--- config.mk ---
export PLATFORM = ihp-sg13g2
export DESIGN_NAME = proc_out_port_bank
export DESIGN_NICKNAME = d
export VERILOG_FILES = /design/src/rtl/proc_out_port_bank.sv
export SDC_FILE = /design/constraint.sdc
export NUM_CORES = 1
export LEC_CHECK = 0
export BUFFER_PORTS_ARGS = -buffer_cell sg13g2_buf_2
export CORE_MARGIN = 30
export CORE_UTILIZATION = 45
export DETAILED_ROUTE_END_ITERATION = 6
export PLACE_DENSITY = 0.75
export SETUP_SLACK_MARGIN = 0.3
export SLEW_MARGIN = 20
export SYNTH_ARGS = -nofsm -noshare
export SYNTH_HDL_FRONTEND = slang
export SYNTH_SLANG_ARGS = --single-unit
--- constraint.sdc ---
create_clock -name clk -period 2.3 [get_ports clk]
set_input_delay 0.23 -clock clk [delete_from_list [all_inputs] [get_ports clk]]
set_output_delay 0.23 -clock clk [all_outputs]
set_load 0.02 [all_outputs]
--- src/rtl/proc_out_port_bank.sv ---
// proc_out_port_bank
//   Bank of p_nchan output channels, each a p_depth-entry FIFO drained by an
//   external val/rdy consumer, plus a shadow of the last accepted write.
//
// Ports:
//   clk, rst   clock, synchronous active-high reset
//   wr_en      processor write request
//   wr_chan    target channel index
//   wr_data    write data
//   wr_stall   combinational: request not accepted this cycle (target full)
//   wr_err     registered pulse: previous write targeted a nonexistent channel
//   out_val    per-channel head valid
//   out_rdy    per-channel consumer ready
//   out_data   per-channel head data, channel i at [i*p_nbits +: p_nbits]
//   last       per-channel most recent accepted write, same packing
//   occ        per-channel occupancy, channel i at [i*OW +: OW]
module proc_out_port_bank #(
    parameter int p_nchan = 3,
    parameter int p_nbits = 32,
    parameter int p_depth = 4
) (
    input  logic                                  clk,
    input  logic                                  rst,
    input  logic                                  wr_en,
    input  logic [((p_nchan > 1) ? $clog2(p_nchan) : 1)-1:0] wr_chan,
    input  logic [p_nbits-1:0]                    wr_data,
    output logic                                  wr_stall,
    output logic                                  wr_err,
    output logic [p_nchan-1:0]                    out_val,
    input  logic [p_nchan-1:0]                    out_rdy,
    output logic [p_nchan*p_nbits-1:0]            out_data,
    output logic [p_nchan*p_nbits-1:0]            last,
    output logic [p_nchan*$clog2(p_depth+1)-1:0]  occ
);

    localparam int CW = (p_nchan > 1) ? $clog2(p_nchan) : 1;
    localparam int OW = $clog2(p_depth + 1);
    localparam int PW = $clog2(p_depth);

    logic [p_nbits-1:0] mem_q  [p_nchan][p_depth];
    logic [p_nbits-1:0] mem_d  [p_nchan][p_depth];
    logic [PW-1:0]      head_q [p_nchan];
    logic [PW-1:0]      head_d [p_nchan];
    logic [PW-1:0]      tail_q [p_nchan];
    logic [PW-1:0]      tail_d [p_nchan];
    logic [OW-1:0]      occ_q  [p_nchan];
    logic [OW-1:0]      occ_d  [p_nchan];
    logic [p_nbits-1:0] last_q [p_nchan];
    logic [p_nbits-1:0] last_d [p_nchan];
    logic               wr_err_q;
    logic               wr_err_d;

    logic [p_nchan-1:0] hit;
    logic [p_nchan-1:0] full;
    logic [p_nchan-1:0] enq;
    logic [p_nchan-1:0] deq;

    // Channel decode by comparison loop, so an out-of-range wr_chan simply
    // matches no channel instead of indexing past the arrays.
    always_comb begin
        hit      = '0;
        full     = '0;
        for (int unsigned i = 0; i < p_nchan; i++) begin
            hit[i]     = wr_en && (wr_chan == CW'(i));
            full[i]    = (occ_q[i] == OW'(p_depth));
            out_val[i] = (occ_q[i] != '0);
        end
        // A full channel still accepts a write when its head leaves this cycle.
        wr_stall = |(hit & full & ~out_rdy);
        wr_err_d = wr_en && (hit == '0);
        enq      = wr_stall ? '0 : hit;
        deq      = out_val & out_rdy;
    end

    always_comb begin
        mem_d = mem_q;
        for (int unsigned i = 0; i < p_nchan; i++) begin
            head_d[i] = head_q[i];
            tail_d[i] = tail_q[i];
            occ_d[i]  = occ_q[i];
            last_d[i] = last_q[i];
            if (enq[i]) begin
                mem_d[i][tail_q[i]] = wr_data;
                last_d[i]           = wr_data;
                tail_d[i] = (tail_q[i] == PW'(p_depth - 1)) ? '0 : tail_q[i] + 1'b1;
            end
            if (deq[i]) begin
                head_d[i] = (head_q[i] == PW'(p_depth - 1)) ? '0 : head_q[i] + 1'b1;
            end
            if (enq[i] && !deq[i]) begin
                occ_d[i] = occ_q[i] + 1'b1;
            end else if (deq[i] && !enq[i]) begin
                occ_d[i] = occ_q[i] - 1'b1;
            end
        end
    end

    always_ff @(posedge clk) begin
        if (rst) begin
            wr_err_q <= 1'b0;
            for (int unsigned i = 0; i < p_nchan; i++) begin
                head_q[i] <= '0;
                tail_q[i] <= '0;
                occ_q[i]  <= '0;
                last_q[i] <= '0;
            end
        end else begin
            wr_err_q <= wr_err_d;
            for (int unsigned i = 0; i < p_nchan; i++) begin
                head_q[i] <= head_d[i];
                tail_q[i] <= tail_d[i];
                occ_q[i]  <= occ_d[i];
                last_q[i] <= last_d[i];
            end
        end
    end

    // Storage needs no reset: pointers and occupancy define what is valid.
    always_ff @(posedge clk) begin
        mem_q <= mem_d;
    end

    always_comb begin
        wr_err = wr_err_q;
        for (int unsigned i = 0; i < p_nchan; i++) begin
            out_data[i*p_nbits +: p_nbits] = out_val[i] ? mem_q[i][head_q[i]] : '0;
            last[i*p_nbits +: p_nbits]     = last_q[i];
            occ[i*OW +: OW]                = occ_q[i];
        end
    end

endmodule
==> flow_summary.yaml, run 1 <==
outcome:
  status: "finished, violations left"
  violations: "fanout limit"
pwr:
  leakagePower_nw: 3050
  power_density_mw_per_mm2: 441
  worst_ir_drop_vdd_v: 0.0112
setup_path:
  critPathMaxFanout: 8
  start_kind: "register"
  r2r_cells: 6
  r2r_start: "occ_q[0][2]"
  r2r_end: "mem_q[352]"
  critPathCaptureType: "primary output"
  crit_type: "reg2out"
  cp_data_arrival_time_ns: 1.65
  cp.required_ns: 2.07
  r2r_setup_slack_ns: 0.56
floorplan:
  fp.coreArea_mm2: 0.0942
  ios: 246
  die_h_um: 368
  tap_cells: 0
  initial_core_util: 0.453
  core.rowCount: 81
  die_w_um: 368
  die_area_mm2: 0.135
clocking:
  htreeDepth: 4
  hold_buffers: 0
  numCtsBuffers: 80
  path_clk_slew_ns: 0.03
  clock-root-buffer: "buf_16"
  cts.sinks: 502
  tritoncts: "done"
  clock_path_buffers: 3
  clock_latency_ns: 0.32
  post-cts-setup-buffers: 0
  ctsResizeCount: 0
global_routing:
  grt_max_degree: 17
  grt_pass1_wl_um: 125000
  grt_use_metal4: 0.000676
  grt_util_metal3: 0.136
  grt_pass1_vias: 16100
  track_usage: 0.0793
  grt_overflow: 0
  busiest_layer: "Metal2"
  antenna_found_initial: 0
  globalRoutemetal2Util: 0.185
synth:
  synth_cells: 1733
  synth_top_cell_area_share: 0.576
  synth_cell_types: 35
  synth.area.top_cells: "dfrbpq_1 (58%), mux2_1 (16%), mux4_1 (8.6%)"
  ys_seq_area_frac: 0.576
  syn-cell-area_mm2: 0.0427
  synth.avg_cell_area_um2: 24.6
  yosysWarnings: 5
  synth_top_cell_by_area: "dfrbpq_1"
  ys_ff_latch: 502
hold_path:
  min_path_type: "in2reg"
  min_from: "wr_en"
  holdPathStages: 2
  min_to: "wr_err"
routing:
  wl_metal3_um: 39700
  drt_drc_violations_left: 0
  first_pass_iters: 4
  antenna_left: 0
  first_iter_violations: 598
  vias: 14600
  wl_per_cell_um: 33.1
  wl_metal4_um: 925
  vias_per_cell: 5.76
  metal2_length_um: 43600
  drt_wl_total_um: 84300
timing:
  drv_slew: 0
  hold_viol: 0
  setup_violations: 0
  relSlewSlack: 0.795
  worst_pin_slew_ns: 0.513
  drv_fanout: 1
  fin_tns_setup_ns: 0
  rsz0062_at_grt: "false"
  fmax_mhz: 532
  fin_skew_ns: 0.00529
  period_needed_ns: 1.88
  min_period_over_period: 0.817
placement:
  gp_congestion: 0.559
  hpwl_um: 65800
  place.port_buffers: 245
layout:
  fin_util: 0.542
  fillers: 4829
  area_delta_synth_final_pct: 19.7
  drive_gt1_frac: 0.142
  antenna_cells: 0
  nets: 2583
run:
  maxCapViolCount: 0
-- Yosys cell counts --
master,n
nand3b_1,13
buf_1,119
tiehi,1
xor2_1,6
and4_1,2
buf_4,20
buf_2,37
and3_1,2
xnor2_1,4
nor4_1,3
o21ai_1,44
nand4_1,4
nand2_1,140
nor2_2,1
nand3_1,49
dfrbpq_1,502
mux4_1,96
nor2b_2,3
or4_1,3
a21oi_1,107
or3_1,5
and2_1,96
a21o_1,7
buf_16,9
nor2b_1,2
mux2_1,385
buf_8,34
nand2b_1,2
a221oi_1,1
inv_2,1
nor2_1,19
inv_1,7
nor3_1,6
a21oi_2,2
nor4_2,1
-- logic make-up (layout without fill, tap and decap cells) --
logic type                count (synthesis)  count (layout)  synth area share
AOI/OAI and AO/OA                       161             161            0.0352
DFF                                     502             502             0.576
and+or+nand+nor                         351             351            0.0711
xor gates and xnor gates                 10              10           0.00340
muxes                                   481             481             0.249
other                                     1             502          0.000170
buffers and inverters                   227             536            0.0643
-- flip-flops by register name, indices dropped and copies added, names as in the netlist --
signal  cells
last_q     96
mem_q     384
wr_err      1
occ_q       9
head_q      6
tail_q      6
-- cell usage in the layout, fill, tap and decap left out, types with 5 or more instances in the layout --
cell | netlist | layout
nand2_1 | 140 | 140
buf_4 | 20 | 8
nor2_1 | 19 | 19
a21oi_1 | 107 | 107
mux2_1 | 385 | 385
and2_1 | 96 | 96
nor3_1 | 6 | 6
buf_1 | 119 | 174
a21o_1 | 7 | 7
buf_16 | 9 | 81
o21ai_1 | 44 | 44
dfrbpq_1 | 502 | 502
or3_1 | 5 | 5
mux4_1 | 96 | 96
inv_1 | 7 | 7
nand3_1 | 49 | 49
buf_2 | 37 | 264
xor2_1 | 6 | 6
tiehi | 1 | 502
nand3b_1 | 13 | 13
-- power by group --
group          total [mW]  switching [mW]  internal [mW]
Clock                7.71            2.59           5.12
Combinational        1.49           0.642          0.847
Sequential           13.3           0.312           13.0
-- metrics by stage --
step | hold slack [ns] | cell area, µm² | power (mW) | instances | setup WS, ns
global placement | 0.284 | 47400 | 14.8 | 2461 | 0.421
CTS | 0.0549 | 51100 | 22.6 | 2543 | 0.331
detailed placement | 0.291 | 47400 | 14.9 | 2461 | 0.388
finish | 0.104 | 51100 | 22.5 | 2543 | 0.421
floorplan | 0.299 | 46300 | 14.5 | 2234 | 1.08
global route | 0.0606 | 51100 | 23.1 | 2543 | 0.318
-- cell type report --
| class | instances | area, µm² | share of cell area |
|---|---|---|---|
| Sequential cell | 502 | 24600 | 0.482 |
| Multi-Input combinational cell | 1003 | 15300 | 0.300 |
| Timing Repair Buffer | 446 | 3770 | 0.0739 |
| Clock buffer | 81 | 3670 | 0.0720 |
| Tie cell | 502 | 3640 | 0.0714 |
| Inverter | 8 | 45.4 | 0.000888 |
| Clock inverter | 1 | 7.26 | 0.000142 |
-- worst max path at each step --
stage	slack (ns)	end	from	depth (start not counted)
3_3_place_gp	0.42	mem_q[17]	wr_chan[0]	7
6_report	0.42	out_data[31]	head_q[0][0]	5
5_1_grt	0.32	out_data[83]	head_q[0][4]	4
4_1_cts	0.33	out_data[85]	head_q[0][4]	4
3_5_place_dp	0.39	mem_q[7]	wr_chan[0]	7
2_1_floorplan	1.08	mem_q[257]	wr_chan[1]	9
-- worst max-delay path: stages, from the launching register on --
cell	delay [ns]
dfrbpq_1	0.35
buf_4	0.25
buf_2	0.24
mux4_1	0.28
and2_1	0.10
buf_2	0.11
-- layer usage --
metal   vias to the layer above  share of wire
Metal3                      176           0.47
Metal2                     6760           0.52
Metal5                        -       0.000083
Metal1                     7705              -
Metal4                        2          0.011
(Power assumes the default switching activity.)
==> run 2, diff against run 1 <==
--- a/config.mk
+++ b/config.mk
@@ -9,7 +9,7 @@
 export CORE_MARGIN = 30
 export CORE_UTILIZATION = 45
 export DETAILED_ROUTE_END_ITERATION = 6
-export PLACE_DENSITY = 0.75
+export PLACE_DENSITY = 0.78
 export SETUP_SLACK_MARGIN = 0.3
 export SLEW_MARGIN = 20
 export SYNTH_ARGS = -nofsm -noshare
==> constraint.sdc (replaced) <==
create_clock -name clk -period 1.7 [get_ports clk]
set_input_delay 0.17 -clock clk [delete_from_list [all_inputs] [get_ports clk]]
set_output_delay 0.17 -clock clk [all_outputs]
set_load 0.02 [all_outputs]
==> flow_summary.yaml, run 2 (synthesized netlist as in run 1, its figures left out) <==
outcome:
  status: "finished, violations left"
  violations: "fanout limit"
setup_path:
  crit_type: "reg2out"
  critPathMaxFanout: 8
  crit_slowest_cell: "dfrbpq_2"
  r2r_cells: 8
  worst-path-buf-inv: 5
  start_kind: "register"
  cp_data_arrival_time_ns: 1.20
  r2r_start: "occ_q[0][8]"
  crit_family: "buffers and inverters"
  r2r_setup_slack_ns: 0.33
  cpMostUsedCell: "buf_16"
  r2r_end: "mem_q[74]"
  critPathCaptureType: "primary output"
  cp.required_ns: 1.53
  crit_chain: "buf_8 > or3_2 > buf_16 > buf_16 > buf_16 > and2_1 > buf_8"
  max_stage_delay_ns: 0.19
layout:
  layout_common_cells: "tiehi (502), dfrbpq_1 (488), mux2_1 (385)"
  stdcell_count: 2622
  nets: 2662
  largestRegisters: "mem_q x384, last_q x96, occ_q x9"
  drive_gt1_frac: 0.191
  antenna_cells: 0
  largest_reg_flops: 384
  largest_register: "mem_q"
  final_common_cell: "tiehi"
  area_delta_synth_final_pct: 27.2
clocking:
  clock-root-buffer: "buf_16"
  clock_latency_ns: 0.32
  htreeDepth: 4
  cts.sinks: 502
  clock_path_buffers: 3
  numCtsBuffers: 80
  path_clk_slew_ns: 0.02
  tritoncts: "done"
routing:
  antenna_left: 0
  first_iter_violations: 709
  drt_wl_total_um: 89300
  metal2_length_um: 46800
  wl_metal3_um: 40900
  wl_metal4_um: 1540
  first_pass_iters: 5
  drt_drc_violations_left: 0
  vias: 15300
  vias_per_cell: 5.85
  wl_per_cell_um: 34.0
floorplan:
  die_h_um: 368
  initial_core_util: 0.453
  die_w_um: 368
  fp.coreArea_mm2: 0.0942
  core.rowCount: 81
  ios: 246
  tap_cells: 0
  die_area_mm2: 0.135
placement:
  gp_congestion: 0.559
  place.port_buffers: 245
  placed_cells: 2502
  hpwl_um: 68600
hold_path:
  min_path_type: "in2reg"
  min_to: "wr_err"
  min_from: "wr_en"
  holdPathStages: 2
timing:
  setup_violations: 0
  drv_slew: 0
  fin_skew_ns: 0.00668
  worst_pin_slew_ns: 0.291
  period_needed_ns: 1.37
  drv_fanout: 1
  relSlewSlack: 0.884
  fin_tns_setup_ns: 0
  hold_viol: 0
  rsz0062_at_grt: "true"
  min_period_over_period: 0.806
  fmax_mhz: 730
pwr:
  power_density_mw_per_mm2: 566
  power.total_mw: 30.7
  worst_ir_drop_vdd_v: 0.00827
  leakagePower_nw: 2970
global_routing:
  grt_pass1_vias: 16600
  grt_max_degree: 17
  track_usage: 0.0833
  grt_overflow: 0
  antenna_found_initial: 0
  grt_pass1_wl_um: 131000
run:
  maxCapViolCount: 0
## run 2: cell types whose count changed in the layout (fill, tap and decap cells not counted), moves of 11 or more
| cell | before | now |
|---|---|---|
| buf_2 | 264 | 211 |
| buf_4 | 8 | 26 |
| buf_16 | 81 | 102 |
| buf_8 | 0 | 103 |
| dfrbpq_1 | 502 | 488 |
| dfrbpq_2 | 0 | 14 |
| and2_1 | 96 | 64 |
| and2_2 | 0 | 32 |
| buf_1 | 174 | 163 |
## run 2: how the worst max path moves through the flow
stage,cells after the start,slack [ns],end,start
3_3_place_gp,7,0.17,mem_q[291],wr_chan[0]
2_1_floorplan,8,0.49,mem_q[351],occ_q[0][2]
3_5_place_dp,7,0.11,mem_q[381],wr_chan[0]
6_report,7,0.33,out_data[53],occ_q[0][4]
4_1_cts,5,0.24,out_data[56],head_q[0][2]
5_1_grt,7,0.22,out_data[40],occ_q[0][4]
## run 2: cell type report
| class | count | area (µm²) |
|---|---|---|
| inverters | 8 | 45.4 |
| clock buffers | 81 | 3670 |
| repair buffers | 525 | 6870 |
| fillers | 4519 | 40000 |
| clock inverters | 1 | 7.26 |
| multi-input cells | 1003 | 15400 |
| flip-flops and latches | 502 | 24600 |
| tie cells | 502 | 3640 |
## run 2: where the power goes
group / total, mW / internal [mW] / switching [mW]
sequential: 18.0 / 17.6 / 0.446
combinational: 2.23 / 1.29 / 0.933
clock: 10.4 / 6.92 / 3.52
total: 30.7 / 25.8 / 4.90
## run 2: per-layer routing
metal   global-route usage  share of wire  vias up
Metal1                   -              -     7872
Metal2               0.197           0.52     7184
Metal3               0.140           0.46      268
Metal4            0.000983          0.017        4
Metal5                   0       0.000067        -
## run 2: metrics by stage
step           utilization  setup slack, ns  hold slack (ns)  instance area [µm²]
6_report             0.576            0.330           0.0541                54300
5_1_grt              0.576            0.224          0.00670                54300
4_1_cts              0.564            0.244          0.00105                53100
3_5_place_dp         0.509            0.111            0.291                47900
3_3_place_gp         0.509            0.174            0.286                47900
2_1_floorplan            -            0.495            0.299                46300
## run 2: what timing repair did
action,in CTS,in global routing
gates resized for setup,156,107
setup endpoints to repair,212,272
hold buffers,1,0
pin swaps,22,18
setup buffers,26,11
hold endpoints to repair,3,0
